[config.mk]
export PLATFORM = ihp-sg13g2
export DESIGN_NAME = ca_row_engine
export DESIGN_NICKNAME = d
export VERILOG_FILES = /design/src/rtl/ca_pkg.sv /design/src/rtl/ca_row_shifter.sv /design/src/rtl/ca_row_engine.sv
export SDC_FILE = /design/constraint.sdc
export NUM_CORES = 1
export LEC_CHECK = 0
export ABC_CLOCK_PERIOD_IN_PS = 1900
export BUFFER_PORTS_ARGS = -buffer_cell sg13g2_buf_4
export CORE_ASPECT_RATIO = 1.75
export CORE_UTILIZATION = 55
export DETAILED_ROUTE_END_ITERATION = 10
export GPL_TIMING_DRIVEN = 0
export HOLD_SLACK_MARGIN = 0.15
export PLACE_DENSITY = 0.74
export SLEW_MARGIN = 20
export SYNTH_ARGS = -nofsm -noshare
export SYNTH_HDL_FRONTEND = slang
export SYNTH_SLANG_ARGS = --single-unit
[constraint.sdc]
create_clock -name sys_clk -period 1.9 [get_ports sys_clk]
set_clock_uncertainty 0.1 [all_clocks]
set_input_delay 0.38 -clock sys_clk [delete_from_list [all_inputs] [get_ports sys_clk]]
set_output_delay 0.38 -clock sys_clk [all_outputs]
set_load 0.005 [all_outputs]
[src/rtl/ca_pkg.sv]
// Shared types and helpers for the cellular-automaton row engine.
package ca_pkg;

    typedef enum logic [2:0] {
        IDLE    = 3'd0,
        SEED    = 3'd1,
        WRITE   = 3'd2,
        ROW_END = 3'd3,
        DONE    = 3'd4
    } ca_state_t;

    localparam logic [15:0] CA_FG_DEFAULT = 16'h0FFF;
    localparam logic [15:0] CA_BG_DEFAULT = 16'h0000;

    // Wolfram rule lookup: the neighbourhood {left, centre, right} indexes the rule byte.
    function automatic logic ca_next_cell(input logic [7:0] rule,
                                          input logic       l,
                                          input logic       c,
                                          input logic       r);
        return rule[{l, c, r}];
    endfunction

endpackage

[src/rtl/ca_row_shifter.sv]
// Row storage for the automaton: the current row shifts out one cell per
// accepted pixel while the next generation is shifted in from the MSB side.
module ca_row_shifter
    import ca_pkg::*;
#(
    parameter int HSIZE = 320
) (
    input  logic       clk,
    input  logic       rst_n,
    input  logic [7:0] rule,
    input  logic       load_seed,
    input  logic       shift,
    input  logic       swap,
    output logic       cell_out
);

    localparam logic [HSIZE-1:0] SEED_ROW = {{(HSIZE-1){1'b0}}, 1'b1} << (HSIZE / 2);

    logic [HSIZE-1:0] cur_row_q, cur_row_d;
    logic [HSIZE-1:0] nxt_row_q, nxt_row_d;
    logic             left_q, left_d;
    logic             nbit_s;

    // Next-state selection: seed load, generation swap, or one-cell shift.
    always_comb begin
        cur_row_d = cur_row_q;
        nxt_row_d = nxt_row_q;
        left_d    = left_q;
        nbit_s    = ca_next_cell(rule, left_q, cur_row_q[0], cur_row_q[1]);
        if (load_seed) begin
            cur_row_d = SEED_ROW;
            nxt_row_d = '0;
            left_d    = 1'b0;
        end else if (swap) begin
            cur_row_d = nxt_row_q;
            left_d    = 1'b0;
        end else if (shift) begin
            // Zero fill keeps the right boundary dead; left_q starts at 0 for the left one.
            left_d    = cur_row_q[0];
            cur_row_d = cur_row_q >> 1;
            nxt_row_d = {nbit_s, nxt_row_q[HSIZE-1:1]};
        end else begin
            cur_row_d = cur_row_q;
        end
    end

    // Row registers with asynchronous clear.
    always_ff @(posedge clk or negedge rst_n) begin
        if (!rst_n) begin
            cur_row_q <= '0;
            nxt_row_q <= '0;
            left_q    <= 1'b0;
        end else begin
            cur_row_q <= cur_row_d;
            nxt_row_q <= nxt_row_d;
            left_q    <= left_d;
        end
    end

    assign cell_out = cur_row_q[0];

endmodule

[src/rtl/ca_row_engine.sv]
// Elementary cellular-automaton frame generator streaming pixels as
// Avalon-MM writes, row-major, one generation per frame line.
module ca_row_engine
    import ca_pkg::*;
#(
    parameter int                 HSIZE    = 320,
    parameter int                 VSIZE    = 240,
    parameter int                 AVN_AW   = 18,
    parameter int                 AVN_DW   = 16,
    parameter logic [AVN_DW-1:0]  FG_COLOR = AVN_DW'(CA_FG_DEFAULT),
    parameter logic [AVN_DW-1:0]  BG_COLOR = AVN_DW'(CA_BG_DEFAULT)
) (
    input  logic              sys_clk,
    input  logic              sys_rst_n,
    input  logic [7:0]        ca_rule,
    input  logic              ca_start,
    output logic              ca_busy,
    output logic              ca_done,
    output logic              vram_avn_write,
    output logic [AVN_AW-1:0] vram_avn_address,
    output logic [AVN_DW-1:0] vram_avn_writedata,
    input  logic              vram_avn_waitrequest
);

    localparam int XW = $clog2(HSIZE);
    localparam int YW = (VSIZE > 1) ? $clog2(VSIZE) : 1;

    ca_state_t         state_q, state_d;
    logic [7:0]        rule_q, rule_d;
    logic [XW-1:0]     x_q, x_d;
    logic [YW-1:0]     y_q, y_d;
    logic [AVN_AW-1:0] addr_q, addr_d;
    logic              write_q, write_d;
    logic              busy_q, busy_d;
    logic              done_q, done_d;

    logic accept_s, last_x_s, last_y_s;
    logic load_seed_s, shift_s, swap_s, cell_s;

    assign accept_s = write_q & ~vram_avn_waitrequest;
    assign last_x_s = (x_q == XW'(HSIZE - 1));
    assign last_y_s = (y_q == YW'(VSIZE - 1));

    // FSM, counters and row-shifter controls; nothing moves while a write stalls.
    always_comb begin
        state_d     = state_q;
        rule_d      = rule_q;
        x_d         = x_q;
        y_d         = y_q;
        addr_d      = addr_q;
        load_seed_s = 1'b0;
        shift_s     = 1'b0;
        swap_s      = 1'b0;
        case (state_q)
            IDLE: begin
                if (ca_start) begin
                    rule_d  = ca_rule;
                    state_d = SEED;
                end else begin
                    state_d = IDLE;
                end
            end
            SEED: begin
                load_seed_s = 1'b1;
                x_d         = '0;
                y_d         = '0;
                addr_d      = '0;
                state_d     = WRITE;
            end
            WRITE: begin
                if (accept_s) begin
                    shift_s = 1'b1;
                    if (last_x_s && last_y_s) begin
                        // Final pixel: address stays on the last written word.
                        state_d = DONE;
                    end else if (last_x_s) begin
                        addr_d  = addr_q + AVN_AW'(1);
                        state_d = ROW_END;
                    end else begin
                        addr_d  = addr_q + AVN_AW'(1);
                        x_d     = x_q + XW'(1);
                    end
                end else begin
                    state_d = WRITE;
                end
            end
            ROW_END: begin
                swap_s  = 1'b1;
                x_d     = '0;
                y_d     = y_q + YW'(1);
                state_d = WRITE;
            end
            DONE: begin
                state_d = IDLE;
            end
            default: begin
                state_d = IDLE;
            end
        endcase
        write_d = (state_d == WRITE);
        busy_d  = (state_d != IDLE);
        done_d  = (state_d == DONE);
    end

    // State, counters and registered handshake outputs.
    always_ff @(posedge sys_clk or negedge sys_rst_n) begin
        if (!sys_rst_n) begin
            state_q <= IDLE;
            rule_q  <= 8'h00;
            x_q     <= '0;
            y_q     <= '0;
            addr_q  <= '0;
            write_q <= 1'b0;
            busy_q  <= 1'b0;
            done_q  <= 1'b0;
        end else begin
            state_q <= state_d;
            rule_q  <= rule_d;
            x_q     <= x_d;
            y_q     <= y_d;
            addr_q  <= addr_d;
            write_q <= write_d;
            busy_q  <= busy_d;
            done_q  <= done_d;
        end
    end

    ca_row_shifter #(
        .HSIZE (HSIZE)
    ) u_shifter (
        .clk       (sys_clk),
        .rst_n     (sys_rst_n),
        .rule      (rule_q),
        .load_seed (load_seed_s),
        .shift     (shift_s),
        .swap      (swap_s),
        .cell_out  (cell_s)
    );

    assign vram_avn_write     = write_q;
    assign vram_avn_address   = addr_q;
    assign vram_avn_writedata = cell_s ? FG_COLOR : BG_COLOR;
    assign ca_busy            = busy_q;
    assign ca_done            = done_q;

endmodule

[ihp-sg13g2_excerpts/config.mk]
# Excerpt of ihp-sg13g2/config.mk
# A value set with ?= is a default, which the design's own settings replace.
export DONT_USE_CELLS += \
sg13g2_lgcp_1 \
sg13g2_sighold \
sg13g2_slgcp_1 \
sg13g2_dfrbp_2
export CORE_MARGIN ?= 17.5
export PLACE_DENSITY ?= 0.65
export MIN_ROUTING_LAYER    ?= Metal2
export MAX_ROUTING_LAYER    ?= Metal5
[ihp-sg13g2_excerpts/tech.lef]
# Excerpt of ihp-sg13g2/lef/sg13g2_tech.lef
LAYER Metal2
  TYPE ROUTING ;
  DIRECTION VERTICAL ;
  PITCH 0.48 ;
  WIDTH 0.20 ;
END Metal2
LAYER Metal3
  TYPE ROUTING ;
  DIRECTION HORIZONTAL ;
  PITCH 0.42 ;
  WIDTH 0.20 ;
END Metal3
LAYER Metal4
  TYPE ROUTING ;
  DIRECTION VERTICAL ;
  PITCH 0.48 ;
  WIDTH 0.20 ;
END Metal4
LAYER Metal5
  TYPE ROUTING ;
  DIRECTION HORIZONTAL ;
  PITCH 0.42 ;
  WIDTH 0.20 ;
END Metal5
# Excerpt of ihp-sg13g2/lef/sg13g2_stdcell.lef
SITE CoreSite
  CLASS CORE ;
  SIZE 0.48 BY 3.78 ;
END CoreSite
[ihp-sg13g2_excerpts/setRC.tcl]
# Excerpt of ihp-sg13g2/setRC.tcl
# kohm/um and pF/um, for estimates until the routed wires are extracted.
set_layer_rc -layer Metal2 -resistance 2.53519E-03 -capacitance 1.69121E-04
set_layer_rc -layer Metal3 -resistance 1.54329E-03 -capacitance 1.82832E-04
set_layer_rc -layer Metal4 -resistance 6.31424E-04 -capacitance 1.66454E-04
set_layer_rc -layer Metal5 -resistance 6.84051E-04 -capacitance 8.57431E-05
set_wire_rc -signal -resistance 2.07259E-03 -capacitance 1.73072E-04
set_wire_rc -clock -resistance 2.48603E-03 -capacitance 1.44812E-04
[ihp-sg13g2_excerpts/cells.lib]
/* Parts of the Liberty data used for synthesis and timing (excerpt, values as in the source). It
   holds, for a selection of cell families, the type with the most instances after synthesis (run
   1). It also covers part of the worst setup path after layout (run 1). Some of that path's arcs
   have their delay table, in full. Further tables are examples, with their first few index points
   only. Everything else is left out. */
/* ihp-sg13g2/lib/sg13g2_stdcell_typ_1p20V_25C.lib */
library (sg13g2_stdcell_typ_1p20V_25C) {
  delay_model : table_lookup;
  capacitive_load_unit (1,pf);
  leakage_power_unit : "1pW";
  time_unit : "1ns";
  voltage_unit : "1V";
  input_threshold_pct_fall : 50;
  input_threshold_pct_rise : 50;
  nom_temperature : 25;
  nom_voltage : 1.2;
  output_threshold_pct_fall : 50;
  output_threshold_pct_rise : 50;
  slew_lower_threshold_pct_fall : 20;
  slew_lower_threshold_pct_rise : 20;
  slew_upper_threshold_pct_fall : 80;
  slew_upper_threshold_pct_rise : 80;
  operating_conditions (sg13g2_stdcell_typ_1p20V_25C) {
    process : 1;
    temperature : 25;
    voltage : 1.2;
  }
  power_lut_template (POWER_7x7ds1) {
    variable_1 : input_transition_time;
    variable_2 : total_output_net_capacitance;
  }
  lu_table_template (TIMING_DELAY_7x7ds1) {
    variable_1 : input_net_transition;
    variable_2 : total_output_net_capacitance;
  }
  power_lut_template (passive_POWER_7x1ds1) {
    variable_1 : input_transition_time;
  }
  cell (sg13g2_a21oi_1) {
    area : 9.072;
    cell_leakage_power : 114.477;
    pin (Y) {
      direction : "output";
      function : "!((A1*A2)+B1)";
      max_capacitance : 0.3;
      internal_power () {
        related_pin : "B1";
        rise_power (POWER_7x7ds1) {
          index_1 ("0.0186, 0.0966");
          index_2 ("0.001, 0.0234, 0.039");
          values ( \
            "0.00220478, 0.00264468, 0.0026041", \
            "0.00214634, 0.00240001, 0.00244723" \
          );
        }
      }
    }
    pin (A1) {
      direction : "input";
      capacitance : 0.00301392;
      rise_capacitance : 0.00298592;
      fall_capacitance : 0.00304192;
    }
    pin (A2) {
      direction : "input";
      capacitance : 0.00304949;
      rise_capacitance : 0.00309582;
      fall_capacitance : 0.00300316;
    }
    pin (B1) {
      direction : "input";
      capacitance : 0.00287829;
      rise_capacitance : 0.0029488;
      fall_capacitance : 0.00280779;
    }
  }
  cell (sg13g2_and2_1) {
    area : 9.072;
    cell_leakage_power : 137.61;
    pin (X) {
      direction : "output";
      function : "(A*B)";
      max_capacitance : 0.3;
    }
    pin (A) {
      direction : "input";
      capacitance : 0.00254256;
      rise_capacitance : 0.00254437;
      fall_capacitance : 0.00254074;
    }
    pin (B) {
      direction : "input";
      capacitance : 0.00253612;
      rise_capacitance : 0.0025895;
      fall_capacitance : 0.00248274;
    }
  }
  cell (sg13g2_buf_4) {
    area : 14.5152;
    pin (X) {
      direction : "output";
      function : "A";
      max_capacitance : 1.2;
      timing () {
        related_pin : "A";
        timing_sense : positive_unate;
        timing_type : combinational;
        cell_rise (TIMING_DELAY_7x7ds1) {
          index_1 ("0.0186, 0.0966, 0.174, 0.3294, 0.6408, 1.263, 2.5074");
          index_2 ("0.001, 0.0936, 0.156, 0.2592, 0.432, 0.72, 1.2");
          values ( \
            "0.0708627, 0.146472, 0.190494, 0.262318, 0.382614, 0.582578, 0.915767", \
            "0.112562, 0.189354, 0.233147, 0.305124, 0.425221, 0.625319, 0.958699", \
            "0.142069, 0.221334, 0.264958, 0.336668, 0.456993, 0.657009, 0.989728", \
            "0.186016, 0.270647, 0.313167, 0.384914, 0.504516, 0.704125, 1.03711", \
            "0.250398, 0.343617, 0.387176, 0.458528, 0.576566, 0.774763, 1.10751", \
            "0.343592, 0.452729, 0.497676, 0.567669, 0.685707, 0.882699, 1.21466", \
            "0.476174, 0.609273, 0.659483, 0.731131, 0.84833, 1.04444, 1.3752" \
          );
        }
      }
    }
    pin (A) {
      direction : "input";
      capacitance : 0.00370215;
      rise_capacitance : 0.0038592;
      fall_capacitance : 0.00354511;
    }
  }
  cell (sg13g2_dfrbpq_1) {
    area : 48.9888;
    cell_leakage_power : 510.516;
    pin (Q) {
      direction : "output";
      function : "IQ";
      max_capacitance : 0.3;
    }
    pin (CLK) {
      direction : "input";
      capacitance : 0.00276968;
      rise_capacitance : 0.00296935;
      fall_capacitance : 0.00253673;
      internal_power () {
        rise_power (passive_POWER_7x1ds1) {
          index_1 ("0.0186, 0.0966");
          values ( \
            "0.0110468, 0.0106605" \
          );
        }
      }
    }
    pin (D) {
      direction : "input";
      capacitance : 0.00141962;
      rise_capacitance : 0.00140953;
      fall_capacitance : 0.00142972;
    }
    pin (RESET_B) {
      direction : "input";
      capacitance : 0.00508666;
      rise_capacitance : 0.00509659;
      fall_capacitance : 0.00507838;
    }
    ff (IQ,IQN) {
      clear : "RESET_B'";
      clocked_on : "CLK";
      next_state : "D";
    }
  }
  cell (sg13g2_nand3_1) {
    area : 9.072;
    cell_leakage_power : 87.1848;
    pin (Y) {
      direction : "output";
      function : "!(A*B*C)";
      max_capacitance : 0.3;
    }
    pin (A) {
      direction : "input";
      capacitance : 0.00287977;
      rise_capacitance : 0.00291574;
      fall_capacitance : 0.0028438;
    }
    pin (B) {
      direction : "input";
      capacitance : 0.00300949;
      rise_capacitance : 0.00311491;
      fall_capacitance : 0.00290407;
    }
    pin (C) {
      direction : "input";
      capacitance : 0.00297917;
      rise_capacitance : 0.00310025;
      fall_capacitance : 0.00285809;
    }
  }
  cell (sg13g2_nor3_1) {
    area : 9.072;
    pin (Y) {
      direction : "output";
      function : "!(A+B+C)";
      max_capacitance : 0.3;
      timing () {
        related_pin : "B";
        timing_sense : negative_unate;
        timing_type : combinational;
        cell_fall (TIMING_DELAY_7x7ds1) {
          index_1 ("0.0186, 0.0966, 0.174, 0.3294, 0.6408, 1.263, 2.5074");
          index_2 ("0.001, 0.0234, 0.039, 0.0648, 0.108, 0.18, 0.3");
          values ( \
            "0.0273602, 0.0768107, 0.110157, 0.165141, 0.257053, 0.410222, 0.665257", \
            "0.0555303, 0.123415, 0.159222, 0.215354, 0.307246, 0.460181, 0.715334", \
            "0.071386, 0.158705, 0.200644, 0.26168, 0.356224, 0.509528, 0.764505", \
            "0.0924749, 0.211859, 0.265388, 0.339547, 0.445844, 0.605727, 0.861685", \
            "0.12004, 0.28928, 0.362413, 0.460102, 0.592818, 0.779161, 1.054", \
            "0.152371, 0.3957, 0.500718, 0.635132, 0.816247, 1.05449, 1.38434", \
            "0.185397, 0.52852, 0.68235, 0.879703, 1.13179, 1.46298, 1.8961" \
          );
        }
      }
    }
    pin (A) {
      direction : "input";
      capacitance : 0.00301098;
      rise_capacitance : 0.00297013;
      fall_capacitance : 0.00305182;
    }
    pin (B) {
      direction : "input";
      capacitance : 0.00302226;
      rise_capacitance : 0.00301265;
      fall_capacitance : 0.00303188;
    }
    pin (C) {
      direction : "input";
      capacitance : 0.00289876;
      rise_capacitance : 0.00297618;
      fall_capacitance : 0.00282134;
    }
  }
  cell (sg13g2_o21ai_1) {
    area : 9.072;
    cell_leakage_power : 126.64;
    pin (Y) {
      direction : "output";
      function : "!((A1+A2)*B1)";
      max_capacitance : 0.3;
    }
    pin (A1) {
      direction : "input";
      capacitance : 0.00337155;
      rise_capacitance : 0.00346418;
      fall_capacitance : 0.00327892;
    }
    pin (A2) {
      direction : "input";
      capacitance : 0.0033406;
      rise_capacitance : 0.00352754;
      fall_capacitance : 0.00315366;
    }
    pin (B1) {
      direction : "input";
      capacitance : 0.00320963;
      rise_capacitance : 0.00329962;
      fall_capacitance : 0.00311964;
    }
  }
}
The excerpt's cells in the synthesized netlist (run 1)
Cells by type
  dfrbpq_1: number 689, area of all instances 33753.3 um^2
  a21oi_1: number 494, area of all instances 4481.6 um^2
  nand3_1: number 422, area of all instances 3828.4 um^2
  o21ai_1: number 422, area of all instances 3828.4 um^2
  and2_1: number 321, area of all instances 2912.1 um^2
  nor3_1: number 87, area of all instances 789.3 um^2
  buf_4: number 27, area of all instances 391.9 um^2
  types not in the excerpt (28): number 930, area of all instances 8300.8 um^2
  total: number 3392, area of all instances 58285.7 um^2

Worst setup path after layout (run 1), arc by arc
Loads are pin plus wire capacitance. Wire resistance can move a delay away from a plain table lookup.
Start of the path
  path kind: reg-to-reg
  clock arrival at the launching flip-flop: 0.3384 ns
Arcs
  dfrbpq_1: pins CLK to Q, edges rise to fall, wire delay to the input 0.0000 ns, input slew 0.0245 ns, load capacitance 0.0212 pF, arc delay 0.2065 ns, arrival at the output 0.5449 ns
  buf_8: pins A to X, edges fall to fall, wire delay to the input 0.0002 ns, input slew 0.0728 ns, load capacitance 0.0290 pF, arc delay 0.0988 ns, arrival at the output 0.6439 ns
  nor2_2: pins B to Y, edges fall to rise, wire delay to the input 0.0002 ns, input slew 0.0275 ns, load capacitance 0.0181 pF, arc delay 0.0865 ns, arrival at the output 0.7306 ns
  and3_2: pins C to X, edges rise to rise, wire delay to the input 0.0002 ns, input slew 0.0901 ns, load capacitance 0.0056 pF, arc delay 0.1614 ns, arrival at the output 0.8922 ns
  buf_4: pins A to X, edges rise to rise, wire delay to the input 0.0001 ns, input slew 0.0391 ns, load capacitance 0.0462 pF, arc delay 0.1186 ns, arrival at the output 1.0108 ns
  buf_4: pins A to X, edges rise to rise, wire delay to the input 0.0006 ns, input slew 0.0611 ns, load capacitance 0.0452 pF, arc delay 0.1294 ns, arrival at the output 1.1408 ns
  buf_2: pins A to X, edges rise to rise, wire delay to the input 0.0003 ns, input slew 0.0606 ns, load capacitance 0.0914 pF, arc delay 0.2080 ns, arrival at the output 1.3490 ns
  buf_2: pins A to X, edges rise to rise, wire delay to the input 0.0025 ns, input slew 0.1916 ns, load capacitance 0.0206 pF, arc delay 0.1529 ns, arrival at the output 1.5045 ns
  buf_1: pins A to X, edges rise to rise, wire delay to the input 0.0001 ns, input slew 0.0569 ns, load capacitance 0.0458 pF, arc delay 0.1937 ns, arrival at the output 1.6982 ns
  nor3_1: pins B to Y, edges rise to fall, wire delay to the input 0.0015 ns, input slew 0.1913 ns, load capacitance 0.0040 pF, arc delay 0.0857 ns, arrival at the output 1.7854 ns
  a21o_1: pins B1 to X, edges fall to fall, wire delay to the input 0.0000 ns, input slew 0.0557 ns, load capacitance 0.0042 pF, arc delay 0.1148 ns, arrival at the output 1.9002 ns
At the end point
  arrival: 1.9003 ns
  data required time: 2.0126 ns
  setup slack: 0.1124 ns

==> results.md, run 1 <==
- Sequential fraction of the synthesis area: 0.5791
- Max-fanout violation count: 1
- Mapped cell area: 58290 um2
- Gpl congestion: 0.4996
- Clock transition at path regs: 0.02 ns
- Placed wire-length estimate: 86.85 mm
- DIE AREA: 130900 um2
- Worst-margin pin slew: 0.3530 ns
- Share of layout cells above drive strength 1: 0.1135
- Critical Path RT: 2.01 ns
- Vias: 26518
- Max transition margin: 0.8592
- Worst vdd ir: 11180 uV
- CP Launch Type: register
- Fin area: 67740 um2
- Max-slew violation count: 0
- Clock Sink Count: 689
- Post-synthesis simple-gate area fraction: 0.1839
- Final min period: 1.788 ns
- Die height: 465.6 um
- P&R area growth vs syn: 16.22%
- DRT Pass-1 Iters: 5
- Root Buffer Master: buf_16
- First-pass GRT wire length: 180.1 mm
- Setup Crit Path Kind: reg -> reg
- Final nets: 3994
- Violations in the final reports: max-fanout violations
- # H-tree levels: 4
- Largest family of logic cells by synthesized area: simple AND/OR/NAND/NOR gates
- Endpoints failing setup: 0
- Crit end category: register
- DR iter-0 viols: 1670
- # rows: 113
- Unique cell type count in the Yosys netlist: 35
- Ports: 49
- CTS tree: built
- Die Wd: 281.1 um
- Most frequent cells in the layout: dfrbpq_1, a21oi_1, buf_1
- Cells after synthesis: 3392
- Syn avg cell area: 17.18 um2
- Arr. time, crit path: 1.90 ns
- Largest net degree at the start of global routing: 17
- Fin crit share: 0.9409
- Max-cap violations: 0
- Clock Tree Buf Depth: 3
- GRT overflow: 0
- Cts bufs inserted: 104
- Static Leak: 2790 nW
- Hold Fails Final Rpt: 0
- GRT Util Overall: 0.1139
- DRC Markers: 0
- XOR/XNOR Fraction of Synth Area: 0.001992
- Post-DRT Antenna Nets: 0
- Crit-path max FO: 8
- Hold Crit Class: reg -> reg
- Final hold slack: 0.1732 ns
- Starting Density: 0.5552
- Yosys reg bits: 689
- Commonest non-fill, non-tap cell in the layout: dfrbpq_1
- Vias in the first global route: 25975
- Status: finished, violations left
- TAP cells: 0
- Power Density: 563.7 nW/um2
- DP Area: 62020 um2
- Vias/cell: 6.644
- Top FF cell, synth: dfrbpq_1
- Antenna Cells: 0
- Unrepaired setup endpoints after global routing: false
- Fill count: 5020
- Syn. warnings: 1
- Worst-Skew Late Latency: 0.34 ns
- Complex-gate fraction of the synthesized area: 0.1611
- Max Fclk: 559.4 MHz
- Antenna violations before repair: 0
- WL/cell: 28.86 um
- Port Buffers: 44
- Total wire length: 115.2 mm
- Mux contribution to synthesized area: 0.006288
- Post-CTS setup buffers: 0
- Placeable Area: 105000 um2
[final timing paths]
kind / from / end / slack [ns] / cells past startpoint
min: u_shifter.nxt_row_q[292] / u_shifter.cur_row_q[292] / 0.17 / 2
max: ca_done / u_shifter.nxt_row_q[280] / 0.11 / 10
max in group asynchronous: sys_rst_n / y_q[6] / 0.20 / 7
max reg2reg: ca_done / u_shifter.nxt_row_q[280] / 0.11 / 10
min reg2reg: u_shifter.nxt_row_q[292] / u_shifter.cur_row_q[292] / 0.17 / 2
min in group asynchronous: sys_rst_n / u_shifter.cur_row_q[150] / 0.70 / 3
[final cells by class]
class,count,area [um2],share of cell area
sequential,689,33750,0.4983
buffer,344,3456,0.05102
timing repair buffer,481,4211,0.06217
multi-input combinational,2263,20600,0.3041
inverter,95,517.1,0.007633
clock inverter,1,5.443,0.00008035
clock buffer,114,5171,0.07633
tie,4,29.03,0.0004285
[worst max-delay path: stages, from the launching register on]
cell	delay, ns
dfrbpq_1	0.21
buf_8	0.10
nor2_2	0.09
and3_2	0.16
buf_4	0.12
buf_4	0.13
buf_2	0.21
buf_2	0.15
buf_1	0.19
nor3_1	0.09
a21o_1	0.11
[cell usage after synthesis (4+ instances only)]
cell	n	area share
dfrbpq_1	689	0.58
a21oi_1	494	0.077
nand3_1	422	0.066
o21ai_1	422	0.066
nand2_1	330	0.041
and2_1	321	0.050
buf_2	168	0.026
buf_1	126	0.016
inv_1	95	0.0089
nor3_1	87	0.014
a21o_1	83	0.018
buf_4	27	0.0067
nor2_1	25	0.0031
buf_8	21	0.0085
mux2_1	16	0.0050
nand4_1	14	0.0026
nor2b_1	6	0.00093
nand3b_1	5	0.0011
or3_1	4	0.00087
xnor2_1	4	0.0010
xor2_1	4	0.0010
[state kept, by name, indices dropped and copies added (netlist names)]
name and cells:
rule_q 8, u_shifter.left_q 1, y_q 8, state_q 2
ca_busy 1, u_shifter.cur_row_q 320, x_q 9, ca_done 1
u_shifter.nxt_row_q 320, vram_avn_address 18, vram_avn_write 1
[layer usage]
| metal | GRT usage | wire length, um | vias up |
|---|---|---|---|
| Metal5 | 0 | 7 | - |
| Metal4 | 0.007484 | 7412 | 2 |
| Metal3 | 0.1344 | 38830 | 859 |
| Metal2 | 0.3375 | 68950 | 12254 |
| Metal1 | - | - | 13403 |
[cell families after synthesis]
| family | Yosys count |
|---|---|
| buffers and inverters | 439 |
| multiplexers | 18 |
| AO/OA/AOI/OAI | 1001 |
| flip-flops | 689 |
| other | 1 |
| AND/OR/NAND/NOR | 1236 |
| XOR/XNOR | 8 |
[stage by stage]
stage	setup TNS, ns	setup slack, ns	util	std cells	power, mW
2_1_floorplan	0	0.5098	-	3395	24.20
3_3_place_gp	-2017.59	-3.440	0.5615	3439	25.23
3_5_place_dp	-186.20	-0.6906	0.5908	3862	25.23
4_1_cts	0	0.0003864	0.6431	3990	38.18
5_1_grt	0	0.002319	0.6453	3991	39.10
6_report	0	0.1124	0.6453	3991	38.18
[timing repair]
item | 4_1_cts | 5_1_grt
hold buffers | 13 | 1
gates resized for setup | 36 | 65
setup endpoints to repair | 387 | 430
endpoints found under the hold margin | 14 | 1
cloned | 0 | 0
[where the power goes]
part           total [mW]  switching (mW)  internal [mW]
registers            22.6           0.616           22.0
clock network        13.0            4.30           8.70
logic                2.59            1.34           1.25
total                38.2            6.25           31.9
(Power assumes the default switching activity.)
==> run 2, diff against run 1 <==
Settings changed: CELL_PAD_IN_SITES_DETAIL_PLACEMENT from default to 1, CELL_PAD_IN_SITES_GLOBAL_PLACEMENT from default to 1, CORE_UTILIZATION 55 to 52, PLACE_DENSITY 0.74 to default, PLACE_DENSITY_LB_ADDON from default to 0.1, SYNTH_HIERARCHICAL from default to 1.
==> run 2 against run 1 <==
Net effect: the run still ends with max-fanout violations unresolved; highest routed layer is now Metal4; sequential share of layout area decreased by 1.4 points; synthesized area increased by 3.5%; wire length fell by 8.3%; global-route usage is 1.6 points lower; core utilization fell by 3.6 points; largest cell class unchanged.
==> results.md, run 2 <==
- Status: finished, violations left (unchanged)
- Violations in the final reports: max-fanout violations (unchanged)
- Seq pwr share: 0.568 (was 0.592)
- Place WS: -1.392 ns (was -0.6906 ns)
- Crit end category: register (unchanged)
- Endpoints failing setup: 0 (unchanged)
- DP Area: 63470 um2 (was 62020 um2)
- Final nets: 3621 (was 3994)
- Critical Path RT: 2.02 ns (was 2.01 ns)
- Share of layout cells above drive strength 1: 0.1346 (was 0.1135)
- Vias/cell: 6.323 (was 6.644)
- Largest net degree at the start of global routing: 17 (unchanged)
- Sw power: 5.366 mW (was 6.255 mW)
- Clk pwr share: 0.381 (was 0.340)
- Top FF cell, synth: dfrbpq_1 (unchanged)
- DRC Markers: 0 (unchanged)
- # H-tree levels: 4 (unchanged)
- Cell taking the most area after synthesis: dfrbpq_1 (unchanged)
- Cells after synthesis: 3066 (was 3392)
- Tot Pwr: 34.35 mW (was 38.18 mW)
- Antenna violations before repair: 0 (unchanged)
- Die Wd: 292.5 um (was 281.1 um)
- First-pass GRT wire length: 169.4 mm (was 180.1 mm)
- Port Buffers: 44 (unchanged)
- WL/cell: 29.19 um (was 28.86 um)
- Final Worst Setup Slack: 0.07846 ns (was 0.1124 ns)
- Unique cell type count in the Yosys netlist: 39 (was 35)
- DR iter-0 viols: 976 (was 1670)
- Syn. warnings: 4 (was 1)
- Post-DRT Antenna Nets: 0 (unchanged)
- Synth top area cells: dfrbpq_1, mux2_1, nand2_1, a22oi_1, buf_16 (was dfrbpq_1, a21oi_1, nand3_1, o21ai_1, and2_1)
- Max-fanout violation count: 1 (unchanged)
- Starting Density: 0.5266 (was 0.5552)
- Arr. time, crit path: 1.94 ns (was 1.90 ns)
- Most frequent cell after synthesis: dfrbpq_1 (unchanged)
- Sw Share: 0.1562 (was 0.1638)
- Max-cap violations: 0 (unchanged)
- Vias: 22876 (was 26518)
- Worst-Skew Late Latency: 0.34 ns (about the same)
- RR Startpoint: ca_done (unchanged)
- Antenna Cells: 0 (unchanged)
- TAP cells: 0 (unchanged)
- # rows: 118 (was 113)
- Internal: 28.98 mW (was 31.93 mW)
- Placeable Area: 114500 um2 (was 105000 um2)
- Final hold slack: 0.2017 ns (was 0.1732 ns)
- Placed wire-length estimate: 75.74 mm (was 86.85 mm)
- Root Buffer Master: buf_16 (unchanged)
- Clock Sink Count: 689 (unchanged)
- CP Launch Type: register (unchanged)
- Final TNS setup: 0 ns (unchanged)
- Post-Layout Cell Count: 3618 (was 3991)
- CTS tree: built (unchanged)
- Power Density: 492.3 nW/um2 (was 563.7 nW/um2)
- Worst-margin pin slew: 0.3363 ns (was 0.3530 ns)
- Yosys reg bits: 689 (unchanged)
- Syn avg cell area: 19.67 um2 (was 17.18 um2)
- Clock transition at path regs: 0.03 ns (was 0.02 ns)
- Unrepaired setup endpoints after global routing: true (was false)
- Gpl congestion: 0.4433 (was 0.4996)
- Post-synth top cells: dfrbpq_1, nand2_1, a21oi_1 (was dfrbpq_1, a21oi_1, nand3_1, o21ai_1, nand2_1)
- Fin crit share: 0.9587 (was 0.9409)
- DIE AREA: 142000 um2 (was 130900 um2)
- Hold Crit Class: reg -> reg (unchanged)
- Ports: 49 (unchanged)
- Most frequent cells in the layout: dfrbpq_1, nand2_1, a21oi_1 (was dfrbpq_1, a21oi_1, buf_1)
- Setup Crit Path Kind: reg -> reg (unchanged)
- Hold Path Origin: u_shifter/nxt_row_q[186] (was u_shifter.nxt_row_q[292])
- Vias in the first global route: 24407 (was 25975)
- Mapped cell area: 60320 um2 (was 58290 um2)
- Max Fclk: 549.0 MHz (was 559.4 MHz)
- GRT Util Overall: 0.09752 (was 0.1139)
- Critical Path Source: ca_done (unchanged)
- P&R area growth vs syn: 15.65% (was 16.22%)
- Max-slew violation count: 0 (unchanged)
- Sequential fraction of the synthesis area: 0.5597 (was 0.5791)
- Fin area: 69760 um2 (was 67740 um2)
- Cts bufs inserted: 104 (unchanged)
- Combinational power share: 0.051 (was 0.068)
- Die height: 485.5 um (was 465.6 um)
- Max transition margin: 0.8659 (was 0.8592)
- Final min period: 1.822 ns (was 1.788 ns)
- Worst vdd ir: 11430 uV (was 11180 uV)
- Post-Place Cells: 3456 (was 3862)
- Final core occ: 0.6090 (was 0.6453)
- Total wire length: 105.6 mm (was 115.2 mm)
- DRT Pass-1 Iters: 4 (was 5)
- Static Leak: 3074 nW (was 2790 nW)
- Commonest non-fill, non-tap cell in the layout: dfrbpq_1 (unchanged)
- Fill count: 6669 (was 5020)
- GRT overflow: 0 (unchanged)
- Crit-path max FO: 2 (was 8)
- Clock Tree Buf Depth: 3 (unchanged)
- Hold Fails Final Rpt: 0 (unchanged)
- Post-synth top area share: 0.5597 (was 0.5791)
-- run 2: what timing repair did --
item,4_1_cts,5_1_grt
hold buffers,8,0
endpoints found under the setup margin,649,544
pin swaps,14,6
setup buffers,37,7
endpoints found under the hold margin,8,0
resized for setup,127,36
-- run 2: routing by layer --
layer,wire length (um),GRT usage
Metal2,69410,0.2905
Metal3,34630,0.1154
Metal4,1558,0.001097
Metal5,0,0
-- run 2: cell type report --
| cell class | instances | area, um2 | area share |
|---|---|---|---|
| sequential | 689 | 33760 | 0.4840 |
| multi-input combinational | 1801 | 18990 | 0.2723 |
| buffer | 241 | 5773 | 0.08276 |
| clock buffer | 114 | 5171 | 0.07413 |
| timing repair buffer | 436 | 4189 | 0.06006 |
| inverter | 332 | 1834 | 0.02630 |
| tie | 4 | 29.03 | 0.0004162 |
| clock inverter | 1 | 5.443 | 0.00007803 |
-- run 2: path summary, 6_finish.rpt --
check | to | slack (ns) | depth (start not counted)
setup / recovery | x_q[4] | 0.08 | 18
hold / removal | u_shifter/cur_row_q[186] | 0.20 | 2
setup reg to reg | x_q[4] | 0.08 | 18
hold reg to reg | u_shifter/cur_row_q[186] | 0.20 | 2
max in group asynchronous | u_shifter/cur_row_q[286] | 0.13 | 7
min in group asynchronous | u_shifter/nxt_row_q[126] | 0.80 | 4
-- run 2: critical path, stage by stage, from the launching register on --
cell      delay, ns
dfrbpq_2       0.18
nand2b_2       0.14
buf_8          0.09
buf_1          0.07
buf_1          0.07
buf_1          0.07
buf_1          0.08
buf_1          0.07
buf_1          0.07
buf_1          0.07
buf_1          0.07
buf_1          0.07
buf_1          0.07
buf_1          0.07
buf_1          0.07
buf_1          0.07
buf_2          0.08
and2_1         0.07
mux2_1         0.11
-- run 2: cells by family (layout without fill, tap and decap cells) --
kind of cell / Yosys count / after routing / synth area share
other: 1 / 4 / 0.0001203
multiplexers: 333 / 333 / 0.1005
AND/OR/NAND/NOR: 759 / 759 / 0.09733
flip-flops: 689 / 689 / 0.5597
AO/OA/AOI/OAI: 708 / 708 / 0.1164
XOR/XNOR: 1 / 1 / 0.0002407
buffers and inverters: 575 / 1124 / 0.1256
-- run 2: power groups by stage --
stage | Clock, mW | Combinational (mW) | Sequential [mW]
3_3_place_gp | 0 | 1.50 | 19.9
2_1_floorplan | 0 | 1.09 | 19.6
5_1_grt | 13.7 | 1.89 | 19.5
3_5_place_dp | 0 | 1.72 | 19.6
4_1_cts | 13.2 | 1.75 | 19.5
6_report | 13.1 | 1.75 | 19.5
==> run 3, diff against run 2 <==
Settings changed: CELL_PAD_IN_SITES_DETAIL_PLACEMENT 1 to default, CELL_PAD_IN_SITES_GLOBAL_PLACEMENT 1 to default, CORE_UTILIZATION 52 to 55, PLACE_DENSITY from default to 0.74, PLACE_DENSITY_LB_ADDON 0.1 to default.
==> run 3 against run 2 <==
Net effect: the flow still finishes with violations (max-fanout violations); sequential share of layout area decreased by 0.15 points; critical path depth is 1 higher; via count grew 2.8%; combinational power about the same; cell count rose by 0.47%; global-route usage shrank 0.14 points; sequential power barely moved; first-iteration DRC count up 48%; worst setup slack improved by 0.018 ns.
==> results.md, run 3 (synthesized netlist as in run 2, its figures left out) <==
- Worst vdd ir: 7874 uV (was 11430 uV)
- Antenna violations before repair: 0 (unchanged)
- Clock Sink Count: 689 (unchanged)
- WL Metal2: 61.66 mm (was 69.41 mm)
- Static Leak: 3033 nW (was 3074 nW)
- Port Buffers: 44 (unchanged)
- Crit end category: register (unchanged)
- Max Fclk: 554.4 MHz (was 549.0 MHz)
- Crit-path max FO: 4 (was 2)
- CTS tree: built (unchanged)
- DRT Pass-1 Iters: 5 (was 4)
- Hold Crit Class: reg -> reg (unchanged)
- Clock transition at path regs: 0.03 ns (about the same)
- Final nets: 3638 (was 3621)
- DRC Markers: 0 (unchanged)
- Total wire length: 99.28 mm (was 105.6 mm)
- Largest net degree at the start of global routing: 17 (unchanged)
- Share of layout cells above drive strength 1: 0.1351 (was 0.1346)
- Root Buffer Master: buf_16 (unchanged)
- Clock Tree Buf Depth: 3 (unchanged)
- Most frequent cells in the layout: dfrbpq_1, nand2_1, a21oi_1 (unchanged)
- Fin crit share: 0.9493 (was 0.9587)
- Worst-margin pin slew: 0.3027 ns (was 0.3363 ns)
- Worst-Skew Late Latency: 0.35 ns (was 0.34 ns)
- Power Density: 489.0 nW/um2 (was 492.3 nW/um2)
- # H-tree levels: 4 (unchanged)
- Fin area: 69970 um2 (was 69760 um2)
- First-pass GRT wire length: 159.6 mm (was 169.4 mm)
- Max transition margin: 0.8793 (was 0.8659)
- Max-slew violation count: 0 (unchanged)
- P&R area growth vs syn: 16.01% (was 15.65%)
- Endpoints failing setup: 0 (unchanged)
- Placed wire-length estimate: 70.84 mm (was 75.74 mm)
- Violations in the final reports: max-fanout violations (unchanged)
- Hold path depth: 2 (unchanged)
- TAP cells: 0 (unchanged)
- GRT Util Overall: 0.09608 (was 0.09752)
- Unrepaired setup endpoints after global routing: true (unchanged)
- Post-DRT Antenna Nets: 0 (unchanged)
- DP Area: 63480 um2 (was 63470 um2)
- Final TNS setup: 0 ns (unchanged)
- R2R cell count: 19 (was 18)
- Ports: 49 (unchanged)
- Fill count: 4979 (was 6669)
- Critical Path RT: 2.03 ns (was 2.02 ns)
- WL/cell: 27.31 um (was 29.19 um)
- Placeable Area: 108500 um2 (was 114500 um2)
- Antenna Cells: 0 (unchanged)
- DR iter-0 viols: 1440 (was 976)
- Metal3 wire length: 33.64 mm (was 34.63 mm)
- DIE AREA: 135000 um2 (was 142000 um2)
- CP Launch Type: register (unchanged)
- Die Wd: 285.3 um (was 292.5 um)
- Commonest non-fill, non-tap cell in the layout: dfrbpq_1 (unchanged)
- Vias in the first global route: 23632 (was 24407)
- Vias: 23509 (was 22876)
- GRT overflow: 0 (unchanged)
- Starting Density: 0.5559 (was 0.5266)
- Status: finished, violations left (unchanged)
- Gpl congestion: 0.4380 (was 0.4433)
- Vias/cell: 6.467 (was 6.323)
- Hold Fails Final Rpt: 0 (unchanged)
- Metal4 WL: 3.946 mm (was 1.558 mm)
- Setup Crit Path Kind: reg -> reg (unchanged)
- Die height: 473.1 um (was 485.5 um)
- Max-cap violations: 0 (unchanged)
- Final min period: 1.804 ns (was 1.822 ns)
- Max-fanout violation count: 1 (unchanged)
- Arr. time, crit path: 1.93 ns (was 1.94 ns)
- # rows: 115 (was 118)
- Cts bufs inserted: 104 (unchanged)
run 3: cell types whose count changed in the layout (fill, tap and decap cells not counted), sizes merged:
| cell | before | now |
|---|---|---|
| buf | 783 | 794 |
| dlygate4sd3 | 8 | 14 |
run 3: final cells by class:
| cell class | instances | area (um2) | share of cell area |
|---|---|---|---|
| multi-input combinational | 1801 | 19000 | 0.2715 |
| timing repair buffer | 455 | 4442 | 0.06348 |
| sequential | 689 | 33760 | 0.4825 |
| tie | 4 | 29.03 | 0.0004149 |
| clock buffer | 114 | 5171 | 0.07390 |
| buffer | 239 | 5726 | 0.08184 |
| inverter | 332 | 1838 | 0.02627 |
| clock inverter | 1 | 5.443 | 0.00007779 |
run 3: layer usage:
layer,up-vias,track usage,part of all wire
Metal5,-,0,0.00031
Metal4,2,0.002610,0.040
Metal3,582,0.1155,0.34
Metal2,10823,0.2831,0.62
Metal1,12102,-,-
run 3: stage by stage:
stage                 util  setup slack, ns  hold slack, ns  cells  power, mW
CTS                 0.6445         -0.04414          0.1754   3640      34.29
global placement    0.5620           -3.323          0.1931   3113      21.33
floorplan                -           0.2894          0.1798   3069      20.67
finish              0.6449          0.09639          0.1963   3635      34.22
global route        0.6449         -0.01198          0.1868   3635      34.96
detailed placement  0.5851           -1.319          0.1936   3458      21.33
run 3: report_power, final:
part | internal, mW | switching (mW)
sequential | 19.3 | 0.201
combinational | 0.981 | 0.765
clock | 8.70 | 4.27
total | 29.0 | 5.23
run 3: path summary, 6_finish.rpt:
| check | startpoint | to | slack, ns |
|---|---|---|---|
| setup / recovery | ca_done | x_q[4] | 0.1 |
| hold / removal | u_shifter/nxt_row_q[306] | u_shifter/cur_row_q[306] | 0.20 |
| setup reg to reg | ca_done | x_q[4] | 0.1 |
| min in group asynchronous | sys_rst_n | u_shifter/nxt_row_q[122] | 0.70 |
| max in group asynchronous | sys_rst_n | u_shifter/nxt_row_q[14] | 0.18 |
| hold reg to reg | u_shifter/nxt_row_q[306] | u_shifter/cur_row_q[306] | 0.20 |
run 3: timing repair:
action / in CTS / in global routing
setup endpoints to repair: 641 / 537
pin swaps: 12 / 7
gates resized for setup: 145 / 27
endpoints found under the hold margin: 17 / 0
hold buffers: 14 / 0
setup buffers: 55 / 8
run 3: worst max-delay path, stage by stage (launching register included):
cell,delay [ns]
dfrbpq_2,0.19
nand2b_2,0.14
buf_1,0.08
buf_1,0.07
buf_1,0.07
buf_2,0.07
buf_1,0.06
buf_1,0.06
buf_1,0.06
buf_1,0.07
buf_1,0.06
buf_1,0.07
buf_1,0.06
buf_1,0.06
buf_1,0.07
buf_1,0.06
buf_1,0.07
buf_2,0.08
and2_1,0.07
mux2_1,0.12
